$ cat src/rtl/psum_drain.sv
// Column drain for a systolic array: resolves carry-save partial sums, accumulates tiles
// per output element, requantises to saturated int8 and buffers results in a small FIFO.
module psum_drain #(
    parameter int SIZE  = 4,
    parameter int BUSW  = $clog2(SIZE) + 16,
    parameter int DEPTH = 4,
    parameter int SHIFT = 0
) (
    input  logic                   clk,
    input  logic                   rst_n,
    input  logic                   in_valid,
    output logic                   in_ready,
    input  logic signed [BUSW-1:0] psum0,
    input  logic signed [BUSW-1:0] psum1,
    input  logic                   in_last,
    output logic                   out_valid,
    input  logic                   out_ready,
    output logic signed [7:0]      out_data,
    output logic                   sat_flag
);

    localparam int ACCW = BUSW + 4;
    localparam int PW   = $clog2(DEPTH);
    localparam int OW   = PW + 2;

    localparam logic signed [ACCW-1:0] SAT_HI = ACCW'(127);
    localparam logic signed [ACCW-1:0] SAT_LO = ACCW'(-128);
    localparam logic [OW-1:0]          OCC_MAX = OW'(DEPTH);

    logic                   accept;

    // Stage 1: carry-save resolution
    logic                   s1_valid;
    logic                   s1_last;
    logic signed [BUSW-1:0] s1_sum;

    // Stage 2: accumulation and requantisation
    logic signed [ACCW-1:0] acc;
    logic signed [ACCW-1:0] total;
    logic signed [ACCW-1:0] shifted;
    logic signed [7:0]      sat_val;
    logic                   clip;
    logic                   s2_push;
    logic signed [7:0]      s2_data;

    // Output FIFO
    logic signed [7:0]      mem [DEPTH];
    logic [PW-1:0]          wr_ptr;
    logic [PW-1:0]          rd_ptr;
    logic [PW:0]            count;
    logic                   pop;
    logic [OW-1:0]          occ;

    // Every last beat already past the input counts against FIFO space, so a
    // full FIFO plus a full pipeline can never overflow.
    assign occ      = OW'(count) + OW'(s1_valid && s1_last) + OW'(s2_push);
    assign in_ready = (occ < OCC_MAX);
    assign accept   = in_valid && in_ready;

    assign out_valid = (count != '0);
    assign out_data  = out_valid ? mem[rd_ptr] : '0;
    assign pop       = out_valid && out_ready;

    // NOTE: every signal assigned here gets a value on every path, so no latch is inferred.
    always_comb begin
        total   = acc + {{(ACCW-BUSW){s1_sum[BUSW-1]}}, s1_sum};
        shifted = total >>> SHIFT;
        clip    = 1'b0;
        sat_val = shifted[7:0];
        if (shifted > SAT_HI) begin
            sat_val = 8'sd127;
            clip    = 1'b1;
        end else if (shifted < SAT_LO) begin
            sat_val = -8'sd128;
            clip    = 1'b1;
        end
    end

    // NOTE: sequential state uses non-blocking assignments so all registers update together.
    always_ff @(posedge clk or negedge rst_n) begin
        if (!rst_n) begin
            s1_valid <= 1'b0;
            s1_last  <= 1'b0;
            s1_sum   <= '0;
        end else begin
            s1_valid <= accept;
            if (accept) begin
                s1_sum  <= psum0 + psum1;
                s1_last <= in_last;
            end
        end
    end

    always_ff @(posedge clk or negedge rst_n) begin
        if (!rst_n) begin
            acc      <= '0;
            s2_push  <= 1'b0;
            s2_data  <= '0;
            sat_flag <= 1'b0;
        end else begin
            s2_push <= 1'b0;
            if (s1_valid) begin
                if (s1_last) begin
                    s2_push <= 1'b1;
                    s2_data <= sat_val;
                    acc     <= '0;
                    if (clip) begin
                        sat_flag <= 1'b1;
                    end
                end else begin
                    acc <= total;
                end
            end
        end
    end

    always_ff @(posedge clk or negedge rst_n) begin
        if (!rst_n) begin
            wr_ptr <= '0;
            rd_ptr <= '0;
            count  <= '0;
        end else begin
            if (s2_push) begin
                wr_ptr <= wr_ptr + 1'b1;
            end
            if (pop) begin
                rd_ptr <= rd_ptr + 1'b1;
            end
            case ({s2_push, pop})
                2'b10:   count <= count + 1'b1;
                2'b01:   count <= count - 1'b1;
                default: count <= count;
            endcase
        end
    end

    // NOTE: storage is deliberately not reset; out_valid gates it, so stale contents are never seen.
    always_ff @(posedge clk) begin
        if (s2_push) begin
            mem[wr_ptr] <= s2_data;
        end
    end

endmodule

$ cat config.mk
export PLATFORM = asap7
export DESIGN_NAME = psum_drain
export DESIGN_NICKNAME = d
export VERILOG_FILES = /design/src/rtl/psum_drain.sv
export SDC_FILE = /design/constraint.sdc
export NUM_CORES = 1
export LEC_CHECK = 0
export BUFFER_PORTS_ARGS = -buffer_cell BUFx4_ASAP7_75t_R
export CORE_ASPECT_RATIO = 1.25
export CORE_MARGIN = 1
export CORE_UTILIZATION = 40
export CORNER = BC
export CTS_CLUSTER_SIZE = 12
export DETAILED_ROUTE_END_ITERATION = 8
export PLACE_DENSITY_LB_ADDON = 0.08
export SLEW_MARGIN = 10
export SYNTH_ARGS = -nofsm -noshare
export SYNTH_HDL_FRONTEND = slang
export SYNTH_SLANG_ARGS = --single-unit
$ cat constraint.sdc
# times in ps, capacitances in fF
create_clock -name clk -period 654 [get_ports clk]
set_input_delay 98.1 -clock clk [delete_from_list [all_inputs] [get_ports clk]]
set_output_delay 98.1 -clock clk [all_outputs]
set_load 10 [all_outputs]
* Word level (Yosys, flattened, before mapping)
Memory sizes are Yosys's and may differ from the RTL's.
Index checks and enable logic that the tools add are counted.
** Word-level totals
- Register bits after elaboration :: 59
- Bits in writable memories :: 32
- Input bits :: 41
- Word-level logic and storage cells :: 42
- Memories kept :: 1
** Memory list
- mem :: depth 4, bits a word 8, rd ports 1, clocked after memory_dff 0, write ports 1, line 47 : logic signed [7:0] mem [DEPTH];
** Operators by class
- $add $sub $neg :: 8
- Magnitude comparators :: 3
- Equal/unequal tests :: 2
- Muxes and demuxes :: 11
- Reductions and logical operators :: 7
** Operators with widths (number)
- $mux 8 :: 3
- $add 22x22->22 :: 1
- $gt 22x8->1 const B :: 1
- $lt 22x8->1 const B :: 1
- $mux 22 :: 1
- $add 18x18->18 :: 1
- $mux 1 :: 6
- $pmux 3 s2 :: 1
- $add 2x1->2 const B :: 2
- $add 3x1->4 :: 1
- $add 4x1->4 :: 1
- $lt 4x3->1 const B :: 1
- $add 3x1->3 const B :: 1
- $logic_and 1x1->1 :: 3
- $reduce_and 3->1 :: 1
- $reduce_bool 3->1 :: 1
- $sub 3x1->3 const B :: 1
- $eq 2x1->1 const B :: 1
- $eq 2x2->1 const B :: 1
- $reduce_and 2->1 :: 1
- $reduce_bool 2->1 :: 1

* Logic depth before layout (Yosys ltp)
Gate-level depths: netlist of the first run.
- Word-level depth :: 5
- Depth in mapped cells :: 15
- Gate-level depth less buffers :: 15

* Worst setup path after synthesis of the first run
No wires, ideal clock.
- Path type :: input port to flip-flop
- Start :: input psum0[0]
- End :: register s1_sum[17]
- Setup time :: 5.9 ps
- Arrival :: 383.0 ps
- Data required time :: 648.1 ps
- Path slack :: 265.1 ps
- Cell stages on the path :: 15
- Path buffers :: 0
- Cell sequence :: AND2x2 FAx1 INVx1 FAx1 INVx1 MAJx2 OA211x2 AO211x2 OA211x2 MAJx2 OA21x2 AO221x1 AO22x1 AO21x1 OA211x2
** On the way
- Longest elaborated chain between the ends :: 1
** RTL lines
- start: declaration :: line 13 : input logic signed [BUSW-1:0] psum0,
- $add 18x18->18 :: line 88 : s1_sum <= psum0 + psum1;
- end signal: assignment :: line 88
- end: declaration :: line 35 : logic signed [BUSW-1:0] s1_sum;
Every way passes these cells.
A chain may end at the register's enable or synchronous reset.

* Worst setup path after layout of the first run
- Start :: register s1_valid
- End :: register s1_sum[17]
** On the way
- Longest elaborated chain between the ends :: 5
** RTL lines
- start: declaration :: line 33 : logic s1_valid;
- start signal: assignment :: line 86 : s1_valid <= accept;
- $logic_and 1x1->1 :: line 56 : assign occ = OW'(count) + OW'(s1_valid && s1_last) + OW'(s2_push);
- $add 3x1->4 :: line 56
- $add 4x1->4 :: line 56
- $lt 4x3->1 :: line 57 : assign in_ready = (occ < OCC_MAX);
- $logic_and 1x1->1 :: line 58 : assign accept = in_valid && in_ready;
Every way passes these cells.

==> results of run 1 <==
through the flow:
stage / utilization / power (mW) / worst slack [ps] / cells
2_1_floorplan: - / 1.252 / 265.1 / 742
3_3_place_gp: 0.4460 / 1.353 / 233.7 / 891
3_5_place_dp: 0.4460 / 1.359 / 233.7 / 891
4_1_cts: 0.4577 / 1.493 / 274.7 / 907
5_1_grt: 0.4577 / 1.539 / 259.9 / 907
6_report: 0.4577 / 1.484 / 275.2 / 907
cells by family (layout without fill, tap and decap cells):
| logic type | count (synthesis) | count (layout) | synth area share |
|---|---|---|---|
| AOI/OAI and AO/OA | 190 | 190 | 0.2379 |
| xor gates and xnor gates | 81 | 81 | 0.1393 |
| adders and majority gates | 27 | 27 | 0.03985 |
| buffers and inverters | 97 | 136 | 0.05545 |
| DFF | 91 | 91 | 0.3358 |
| other | 1 | 59 | 0.0004634 |
| and+or+nand+nor | 197 | 197 | 0.1912 |
worst max-delay path, stage by stage, from the launching register on:
cell         delay, ps
DFFASRHQNx1         85
OR2x4               54
MAJx2               24
OA21x2              23
NAND2x1             47
INVx1               30
BUFx3               38
OA211x2             32
OA211x2             27
worst min-delay path by stage:
stage                     startpoint        end  depth (start not counted)
after floorplan            mem[1][0]  mem[1][0]                          1
after global placement     mem[1][1]  mem[1][1]                          1
after detailed placement   mem[1][1]  mem[1][1]                          1
after CTS                  mem[0][1]  mem[0][1]                          1
after global routing       mem[0][7]  mem[0][7]                          1
final                      mem[1][1]  mem[1][1]                          1
power groups by stage:
stage	Clock [mW]	Sequential (mW)	Combinational [mW]
after floorplan	0	0.414	0.838
after global placement	0	0.461	0.892
after detailed placement	0	0.461	0.897
after CTS	0.141	0.454	0.898
after global routing	0.147	0.463	0.929
final	0.138	0.453	0.893
layer usage:
metal  part of all wire  vias up  wire, um  GRT usage
M4                0.049       24        80    0.01537
M6                    0        0         0          0
M3                 0.54      171       882     0.1528
M7                    0        -         0          0
M1                    -     2438         -          -
M5                0.024        0        39    0.02145
M2                 0.38     3362       619     0.1388
flip-flops by register name, summed over array words and instances, names as in the netlist:
register / count
s1_last: 1
rd_ptr: 2
s1_valid: 1
sat_flag: 1
count: 3
s2_push: 1
acc: 22
mem: 32
wr_ptr: 2
s2_data: 8
s1_sum: 18
Yosys cell counts (2+ instances only):
library cell / number
INVx1: 68
NAND2x1: 66
DFFASRHQNx1: 59
OA21x2: 56
XNOR2x2: 36
XOR2x2: 34
AND2x2: 33
AO21x1: 33
DFFHQNx1: 32
OA211x2: 30
BUFx2: 26
OR2x2: 25
MAJx2: 24
AO22x1: 23
NOR2x1: 20
AND3x1: 18
OR3x1: 15
AOI21x1: 11
XNOR2x1: 9
AOI22x1: 7
OA22x2: 6
OA31x2: 6
OAI21x1: 6
AND4x1: 5
AO221x1: 4
OR4x1: 4
FAx1: 3
OR5x1: 3
AO211x2: 2
AO31x2: 2
AO32x1: 2
NOR3x1: 2
XOR2x1: 2
cell type report:
type	instances	area (sq um)
Fill cell	1210	126.0
Multi-Input combinational cell	495	57.42
Sequential cell	91	31.70
Timing Repair Buffer	52	5.293
Tap cell	126	3.674
Inverter	68	2.974
Tie cell	59	2.581
Clock inverter	7	1.823
Clock buffer	9	0.9185
==> metrics.md, run 1 <==
| Metric | Value |
|---|---|
| Critical path startpoint | `s1_valid` |
| DP Area | `roughly 100 sq um` |
| Total wire length | `1622 um` |
| Full die area | `301.8 sq um` |
| DRT iter0 DRCs | `90` |
| Residual DRC count | `0` |
| Max Clock Skew | `4.683 ps` |
| Clock period minus final worst setup slack | `378.8 ps` |
| Initial Utilization | `0.4062` |
| Fmax achieved | `2.640 GHz` |
| Hpwl dp | `about 1300 um` |
| Core ar. | `232.4 sq um` |
| FF-to-FF path depth | `8` |
| Pint | `0.8547 mW` |
| Setup crit end kind | `flop` |
| R2r startpoint | `s1_valid` |
| Syn_area_per_cell | `0.1380 sq um` |
| Slew @ Worst Pin | `210.4 ps` |
| Drt pass-1 iters | `4` |
| Share of cells above drive strength 1 | `0.4200` |
| Die Wd | `~16 um` |
| Global-route wire length before repair | `2718 um` |
| Top-area cell type share of the netlist area | `0.2369` |
| Reg clk slew, reported paths | `25 ps` |
| Crit path DAT | `approximately 430 ps` |
| Vias in the first global route | `5945` |
| Critical Path Sink | `s1_sum[17]` |
| Nets | `820` |
| Hold_ws | `36.77 ps` |
| Final ANT Viol Nets | `0` |
| Synth area leaders | `DFFASRHQNx1, DFFHQNx1, NAND2x1` |
| MaxCap Viol Count | `0` |
| CTS Hold Buffers Added | `0` |
| Post-route design area | `approximately 110 sq um` |
| Post-synth ARST share | `0.6484` |
| Commonest cells after routing, fill and taps aside | `INVx1, NAND2x1, BUFx4` |
| I/O Pins | `52` |
| Setup TNS | `0 ps` |
| Final setup viols | `0` |
| Num CTS Buffers | `9` |
| CP Max Fanout | `24` |
| All-layer global routing usage | `0.06797` |
| Status | `completed` |
| Combinational power share | `0.602` |
| Final GP Congestion | `0.5669` |
| Root Driver | `BUFx4` |
| Die height | `19.17 um` |
| H-Tree Depth | `3` |
| Seq cells post-synth | `91` |
| Period utilization | `0.5793` |
| HP Class | `reg2reg` |
| Distinct cells, synth | `45` |
| Yosys warnings | `1` |
| CTS tree | `built` |
| Sw Ratio | `0.4241` |
| RSZ-0062 raised after global routing | `no` |
| Clock Power Share | `0.093` |
| Remaining Overflow, GRT | `0` |
| Diode count | `0` |
| Largest net degree at the start of global routing | `60` |
| Most common cell after layout, fill and taps aside | `INVx1` |
| Site Rows | `63` |
| Type of origin of the critical path | `flop` |
| R2R setup slack | `275 ps` |
| Post-CTS sizing | `0` |
| WL/cell | `1.788 um` |
| Max transition margin | `0.3424` |
| Slew Viols, Final | `0` |
| Worst-Skew Late Latency | `52 ps` |
| Mapped Area | `94.39 sq um` |
| VDD IR max | `3525 uV` |
| Pwr dens | `13950 nW/um^2` |
| Synth area leader | `DFFASRHQNx1` |
| Final Hold Viols | `0` |
| Most used DFF post-synth | `DFFASRHQNx1` |
| Via/cell ratio | `6.610` |
| Via count | `5995` |
| # Post-CTS Setup Buffers | `0` |
| Syn Inst Count | `684` |
| CP Class | `reg2reg` |
| IO Port Bufs | `between 50 and 60` |
| Bufs on Longest Clock Path | `2` |
| RR Endpoint | `s1_sum[17]` |
| Pleak | `just over 60 nW` |
| WP data required | `701 ps` |
| Switching power | `0.6294 mW` |
| Area delta synth->final | `12.70%` |
| Reg power frac | `0.305` |
| CTS sink cnt | `91` |
| Post-synthesis sequential area ratio | `0.3358` |
Power figures use the tool's default switching activity.
==> run 2: changes to the inputs <==
--- a/config.mk
+++ b/config.mk
@@ -5,6 +5,7 @@
 export SDC_FILE = /design/constraint.sdc
 export NUM_CORES = 1
 export LEC_CHECK = 0
+export ABC_AREA = 1
 export BUFFER_PORTS_ARGS = -buffer_cell BUFx4_ASAP7_75t_R
 export CORE_ASPECT_RATIO = 1.25
 export CORE_MARGIN = 1
==> constraint.sdc (replaced) <==
# times in ps, capacitances in fF
create_clock -name clk -period 390 [get_ports clk]
set_input_delay 58.5 -clock clk [delete_from_list [all_inputs] [get_ports clk]]
set_output_delay 58.5 -clock clk [all_outputs]
set_load 10 [all_outputs]
==> run 2 against run 1 <==
  * Via count grew 5.4%
  * Register-to-register slack worse by 200 ps
  * Clock power up 61%
  * Sequential cell count did not move
  * Synthesized cell count up 15%
  * Sequential share of layout area is 1.5 points lower
  * Cell area increased by 5.2%
  * Setup slack lost 200 ps
  * Utilization is 0.70 points lower
  * Count of clock-buffer cells in the layout up 2
  * Critical path depth grew 7
  * Critical endpoint is now s2_data[5]
==> metrics.md, run 2 <==
| Metric | Value |
|---|---|
| Pleak | `62.21 nW (was 62.24 nW)` |
| Final ANT Viol Nets | `0 (unchanged)` |
| CTS Hold Buffers Added | `0 (unchanged)` |
| Core ar. | `248.3 sq um (was 232.4 sq um)` |
| Post-synth ARST share | `0.6484 (unchanged)` |
| Status | `completed (unchanged)` |
| Most common cell after layout, fill and taps aside | `NOR2x1 (was INVx1)` |
| Synth area leader | `DFFASRHQNx1 (unchanged)` |
| Reg clk slew, reported paths | `21 ps (was 25 ps)` |
| Most numerous cell in the Yosys netlist | `NOR2x1 (was INVx1)` |
| Type of origin of the critical path | `flop (unchanged)` |
| Reg with most FFs | `mem (unchanged)` |
| Yosys warnings | `1 (unchanged)` |
| DRT iter0 DRCs | `77 (was 90)` |
| All-layer global routing usage | `0.07131 (was 0.06797)` |
| Via/cell ratio | `6.231 (was 6.610)` |
| Most used DFF post-synth | `DFFASRHQNx1 (unchanged)` |
| Post-synthesis sequential area ratio | `0.3150 (was 0.3358)` |
| Setup TNS | `0 ps (unchanged)` |
| Share of cells above drive strength 1 | `0.2387 (was 0.4200)` |
| Slew @ Worst Pin | `132.7 ps (was 210.4 ps)` |
| WP data required | `426 ps (was 701 ps)` |
| Syn Inst Count | `784 (was 684)` |
| WL/cell | `1.757 um (was 1.788 um)` |
| Final WS setup | `76.18 ps (was 275.2 ps)` |
| Total wire length | `1782 um (was 1622 um)` |
| H-Tree Depth | `3 (unchanged)` |
| Fillcell total | `1317 (was 1210)` |
| Full die area | `319.4 sq um (was 301.8 sq um)` |
| Initial Utilization | `0.4053 (was 0.4062)` |
| Synth area leaders | `DFFASRHQNx1, NOR2x1, DFFHQNx1 (was DFFASRHQNx1, DFFHQNx1, NAND2x1)` |
| Worst-Skew Late Latency | `51 ps (was 52 ps)` |
| Pwr dens | `28770 nW/um^2 (was 13950 nW/um^2)` |
| Fmax achieved | `3.187 GHz (was 2.640 GHz)` |
| Commonest cells after routing, fill and taps aside | `NOR2x1, AO21x1, INVx1 (was INVx1, NAND2x1, BUFx4)` |
| Root Driver | `BUFx4 (unchanged)` |
| Dpl ws | `79.62 ps (was 233.7 ps)` |
| VDD IR max | `5606 uV (was 3525 uV)` |
| Num CTS Buffers | `9 (unchanged)` |
| Die Wd | `16.19 um (was 15.74 um)` |
| Die height | `19.73 um (was 19.17 um)` |
| CP Class | `reg2reg (unchanged)` |
| # Post-CTS Setup Buffers | `0 (unchanged)` |
| Final GP Congestion | `0.5781 (was 0.5669)` |
| Bufs on Longest Clock Path | `2 (unchanged)` |
| Area delta synth->final | `11.21% (was 12.70%)` |
| DP Area | `109.9 sq um (was 103.6 sq um)` |
| Top post-synthesis cells by count | `NOR2x1, AO21x1, INVx1 (was INVx1, NAND2x1, DFFASRHQNx1)` |
| Site Rows | `65 (was 63)` |
| Nets | `923 (was 820)` |
| Hpwl dp | `1486 um (was 1276 um)` |
| Cells along the critical path | `INVx1, FAx1, INVx1, NAND2x1, NOR2x1, OAI21x1, OAI21x1, XOR2x2, NAND2x1, NOR2x1, NAND3x1, NOR2x1, NAND2x1, AOI21x1, AOI21x1 (was OR2x4, MAJx2, OA21x2, NAND2x1, INVx1, BUFx3, OA211x2, OA211x2)` |
| Vias in the first global route | `6251 (was 5945)` |
| Drt pass-1 iters | `4 (unchanged)` |
| Crit path DAT | `350 ps (was 426 ps)` |
| Final Hold Viols | `0 (unchanged)` |
| CP max stage delay | `56 ps (was 85 ps)` |
| Clock period minus final worst setup slack | `313.8 ps (was 378.8 ps)` |
| Period utilization | `0.8047 (was 0.5793)` |
| Syn_area_per_cell | `0.1284 sq um (was 0.1380 sq um)` |
| Diode count | `0 (unchanged)` |
| Max transition margin | `0.5855 (was 0.3424)` |
| RSZ-0062 raised after global routing | `no (unchanged)` |
| CTS sink cnt | `91 (unchanged)` |
| Remaining Overflow, GRT | `0 (unchanged)` |
| Seq cells post-synth | `91 (unchanged)` |
| Buffers & Inverters on Critical Path | `2 (unchanged)` |
| Global-route wire length before repair | `2926 um (was 2718 um)` |
| Largest net degree at the start of global routing | `60 (unchanged)` |
| Mapped Area | `100.6 sq um (was 94.39 sq um)` |
| CTS tree | `built (unchanged)` |
| Max reg flops | `32 (unchanged)` |
| I/O Pins | `52 (unchanged)` |
| Distinct cells, synth | `36 (was 45)` |
| Setup crit end kind | `flop (unchanged)` |
| Via count | `6318 (was 5995)` |
| Slowest cell on crit path | `DFFASRHQNx1 (unchanged)` |
| IO Port Bufs | `51 (unchanged)` |
| CP Max Fanout | `7 (was 24)` |
| Slew Viols, Final | `0 (unchanged)` |
| Hold_ws | `19.60 ps (was 36.77 ps)` |
| Regs by FF count | `mem: 32 flops, acc: 22 flops, s1_sum: 18 flops (unchanged)` |
| Residual DRC count | `0 (unchanged)` |
| Post-CTS sizing | `0 (unchanged)` |
| Overall power | `3.219 mW (was 1.484 mW)` |
| Top-area cell type share of the netlist area | `0.2223 (was 0.2369)` |
| Final setup viols | `0 (unchanged)` |
| Crit path max-delay family | `simple AND/OR/NAND/NOR gates (unchanged)` |
| Max Clock Skew | `3.689 ps (was 4.683 ps)` |
| Post-route design area | `111.9 sq um (was 106.4 sq um)` |
| MaxCap Viol Count | `0 (unchanged)` |
| HP Class | `in2async (was reg2reg)` |
run 2: changes by cell type after synthesis, moves of 22 or more:
cell and delta:
AO21x1 +69, NOR2x1 +97, OAI21x1 +31, XOR2x2 +24, OA21x2 -48, AOI21x1 +42, OR2x2 -22, OA211x2 -30
run 2: area by class of cell:
class / count / area, sq um / share of cell area
tie cells: 59 / 2.581 / 0.02306
flip-flops and latches: 91 / 31.70 / 0.2832
multi-input cells: 569 / 62.13 / 0.5551
clock inverters: 5 / 0.7582 / 0.006774
inverters: 94 / 4.184 / 0.03739
repair buffers: 55 / 5.555 / 0.04964
clock buffers: 11 / 1.225 / 0.01094
well taps: 130 / 3.791 / 0.03387
run 2: worst paths after layout:
| check | from | end | slack [ps] | cells past startpoint |
|---|---|---|---|---|
| worst max register to register | acc[1] | s2_data[5] | 76 | 15 |
| worst max-delay path | acc[1] | s2_data[5] | 76 | 15 |
| worst min register to register | sat_flag | sat_flag | 38 | 1 |
| worst min-delay path | rst_n | count[2] | 20 | 1 |
| max in group asynchronous | rst_n | acc[5] | 330 | 1 |
| min in group clk | in_valid | s1_sum[16] | 29 | 3 |
run 2: kinds of logic (layout without fill, tap and decap cells):
kind of cell	after synthesis	after routing	share of synthesized area
AOI/OAI and AO/OA	231	231	0.2420
xor gates and xnor gates	86	86	0.1379
adders and majority gates	6	6	0.009997
buffers and inverters	123	165	0.06723
DFF	91	91	0.3150
other	1	59	0.0004347
and+or+nand+nor	246	246	0.2275
run 2: per-layer routing:
layer  routed length [um]  vias to the layer above  GRT usage
M4                     83                       39    0.01828
M5                     52                        0    0.02096
M7                      0                        -          0
M2                    644                     3467     0.1386
M1                      -                     2637          -
M6                      0                        0          0
M3                   1001                      175     0.1649
run 2: power breakdown:
| part | total [mW] | switching (mW) | internal, mW | leakage, nW |
|---|---|---|---|---|
| Clock | 0.222 | 0.134 | 0.0875 | 1.40 |
| Combinational | 2.18 | 1.23 | 0.954 | 49.3 |
| Sequential | 0.818 | 0.201 | 0.617 | 11.5 |
| Total | 3.22 | 1.56 | 1.66 | 62.2 |
run 2: through the flow:
step / std cells / util
floorplan: 842 / -
global placement: 998 / 0.4427
detailed placement: 998 / 0.4427
CTS: 1014 / 0.4507
global route: 1014 / 0.4507
finish: 1014 / 0.4507
==> run 3: changes to the inputs <==
==> constraint.sdc (replaced) <==
# times in ps, capacitances in fF
create_clock -name clk -period 325 [get_ports clk]
set_input_delay 48.75 -clock clk [delete_from_list [all_inputs] [get_ports clk]]
set_output_delay 48.75 -clock clk [all_outputs]
set_load 10 [all_outputs]
==> run 3 against run 2 <==
  * Critical path depth is the same
  * Fmax is 0.77% higher
  * Via count fell by 1.1%
  * Largest power group unchanged
==> metrics.md, run 3 (synthesized netlist as in run 2, its figures left out) <==
| Metric | Value |
|---|---|
| Max reg flops | `32 (unchanged)` |
| I/O Pins | `52 (unchanged)` |
| Setup crit end kind | `flop (unchanged)` |
| Via/cell ratio | `6.147 (was 6.231)` |
| Cell Count, Final, Fillers Out | `1017 (was 1014)` |
| # Post-CTS Setup Buffers | `0 (unchanged)` |
| CP Class | `reg2reg (unchanged)` |
| Hpwl dp | `1458 um (was 1486 um)` |
| Remaining Overflow, GRT | `0 (unchanged)` |
| HP Class | `in2async (unchanged)` |
| R2R setup slack | `14 ps (was 76 ps)` |
| Post-route design area | `112.6 sq um (was 111.9 sq um)` |
| Drt pass-1 iters | `4 (unchanged)` |
| Max transition margin | `0.5666 (was 0.5855)` |
| H-Tree Depth | `3 (unchanged)` |
| Final setup viols | `0 (unchanged)` |
| M3 routed WL | `989 um (was 1001 um)` |
| Slew Viols, Final | `0 (unchanged)` |
| Fmax achieved | `3.211 GHz (was 3.187 GHz)` |
| Regs by FF count | `mem: 32 flops, acc: 22 flops, s1_sum: 18 flops (unchanged)` |
| Initial Utilization | `0.4053 (unchanged)` |
| Full die area | `319.4 sq um (unchanged)` |
| Die Wd | `16.19 um (unchanged)` |
| Root Driver | `BUFx4 (unchanged)` |
| RSZ-0062 raised after global routing | `no (unchanged)` |
| Crit path max-delay family | `compound AO/OA/AOI/OAI gates (was simple AND/OR/NAND/NOR gates)` |
| Final GP Congestion | `0.5568 (was 0.5781)` |
| Commonest cells after routing, fill and taps aside | `NOR2x1, AO21x1, INVx1 (unchanged)` |
| Pwr dens | `34930 nW/um^2 (was 28770 nW/um^2)` |
| IO Port Bufs | `51 (unchanged)` |
| Dpl ws | `17.82 ps (was 79.62 ps)` |
| Core ar. | `248.3 sq um (unchanged)` |
| Die height | `19.73 um (unchanged)` |
| Final ANT Viol Nets | `0 (unchanged)` |
| R2r startpoint | `s1_sum[0] (was acc[1])` |
| Slowest cell on crit path | `DFFASRHQNx1 (unchanged)` |
| Final Hold Viols | `0 (unchanged)` |
| WL/cell | `1.737 um (was 1.757 um)` |
| CP max stage delay | `52 ps (was 56 ps)` |
| Nets | `926 (was 923)` |
| DRT iter0 DRCs | `124 (was 77)` |
| Post-CTS sizing | `0 (unchanged)` |
| Reg with most FFs | `mem (unchanged)` |
| WP data required | `362 ps (was 426 ps)` |
| Overall power | `3.933 mW (was 3.219 mW)` |
| Global-route wire length before repair | `2936 um (was 2926 um)` |
| Via count | `6251 (was 6318)` |
| CP Max Fanout | `7 (unchanged)` |
| Type of origin of the critical path | `flop (unchanged)` |
| FF-to-FF path depth | `15 (unchanged)` |
| Diode count | `0 (unchanged)` |
| Placed Instances | `1001 (was 998)` |
| Cells along the critical path | `NOR2x1, FAx1, INVx1, NAND2x1, NOR2x1, OAI21x1, OAI21x1, AOI21x1, XOR2x2, OAI21x1, NOR2x1, NAND2x1, OAI21x1, NAND2x1, AOI21x1 (was INVx1, FAx1, INVx1, NAND2x1, NOR2x1, OAI21x1, OAI21x1, XOR2x2, NAND2x1, NOR2x1, NAND3x1, NOR2x1, NAND2x1, AOI21x1, AOI21x1)` |
| Worst-Skew Late Latency | `51 ps (about the same)` |
| Buffers & Inverters on Critical Path | `1 (was 2)` |
| Area delta synth->final | `11.88% (was 11.21%)` |
| Crit path DAT | `348 ps (was 350 ps)` |
| Final WS setup | `13.56 ps (was 76.18 ps)` |
| DP Area | `110.2 sq um (was 109.9 sq um)` |
| Total wire length | `1767 um (was 1782 um)` |
| Most common cell after layout, fill and taps aside | `NOR2x1 (unchanged)` |
| Largest net degree at the start of global routing | `60 (unchanged)` |
| Clock period minus final worst setup slack | `311.4 ps (was 313.8 ps)` |
| CTS Hold Buffers Added | `0 (unchanged)` |
| CTS sink cnt | `91 (unchanged)` |
| Period utilization | `0.9583 (was 0.8047)` |
| Residual DRC count | `0 (unchanged)` |
| All-layer global routing usage | `0.07135 (was 0.07131)` |
| Site Rows | `65 (unchanged)` |
| M4 wire len | `77 um (was 83 um)` |
| Setup TNS | `0 ps (unchanged)` |
| Share of cells above drive strength 1 | `0.2413 (was 0.2387)` |
| VDD IR max | `7195 uV (was 5606 uV)` |
| Bufs on Longest Clock Path | `2 (unchanged)` |
| Fillcell total | `1322 (was 1317)` |
| M2 Routed Length | `650 um (was 644 um)` |
| Reg clk slew, reported paths | `21 ps (about the same)` |
| Vias in the first global route | `6271 (was 6251)` |
| Max Clock Skew | `4.048 ps (was 3.689 ps)` |
| Slew @ Worst Pin | `138.7 ps (was 132.7 ps)` |
| Pleak | `63.15 nW (was 62.21 nW)` |
| RR Endpoint | `s2_data[5] (unchanged)` |
| MaxCap Viol Count | `0 (unchanged)` |
| Num CTS Buffers | `9 (unchanged)` |
| Critical path's most frequent cell | `OAI21x1` |
| Status | `completed (unchanged)` |
| CTS tree | `built (unchanged)` |
-- run 3: changes by cell type in the layout (fill, tap and decap cells not counted), sizes merged --
| cell | delta |
|---|---|
| CKINVDC | -1 |
| INV | -1 |
| BUF | +5 |
-- run 3: layout make-up --
class | instances | area, sq um | share of cell area
clock buffers | 13 | 2.100 | 0.01865
flip-flops and latches | 91 | 31.70 | 0.2815
repair buffers | 58 | 5.817 | 0.05167
multi-input cells | 569 | 62.13 | 0.5518
tie cells | 59 | 2.581 | 0.02292
clock inverters | 3 | 0.2916 | 0.002590
inverters | 94 | 4.184 | 0.03717
well taps | 130 | 3.791 | 0.03367
-- run 3: worst max path at each step --
stage                       to  depth (start not counted)      start  slack (ps)
finish              s2_data[5]                         15  s1_sum[0]          14
global route        s2_data[1]                         15  s1_sum[0]           4
global placement    s2_data[6]                         15  s1_sum[0]          24
detailed placement  s2_data[1]                         15  s1_sum[0]          18
floorplan           s2_data[0]                         15     acc[1]          38
CTS                 s2_data[1]                         15  s1_sum[0]          14
-- run 3: routing by layer --
metal	global-route usage	vias up	share of wire
M2	0.1403	3412	0.37
M6	0	0	0
M3	0.1644	151	0.56
M5	0.02121	0	0.028
M4	0.01706	43	0.044
M1	-	2645	-
M7	0	-	0
-- run 3: through the flow --
stage	hold slack, ps	util
global placement	37.67	0.4438
floorplan	31.85	-
CTS	11.64	0.4534
finish	6.650	0.4534
detailed placement	37.29	0.4438
global route	7.303	0.4534
-- run 3: power breakdown --
group | switching [mW] | internal [mW]
logic | 1.47 | 1.15
clock network | 0.156 | 0.179
registers | 0.234 | 0.740
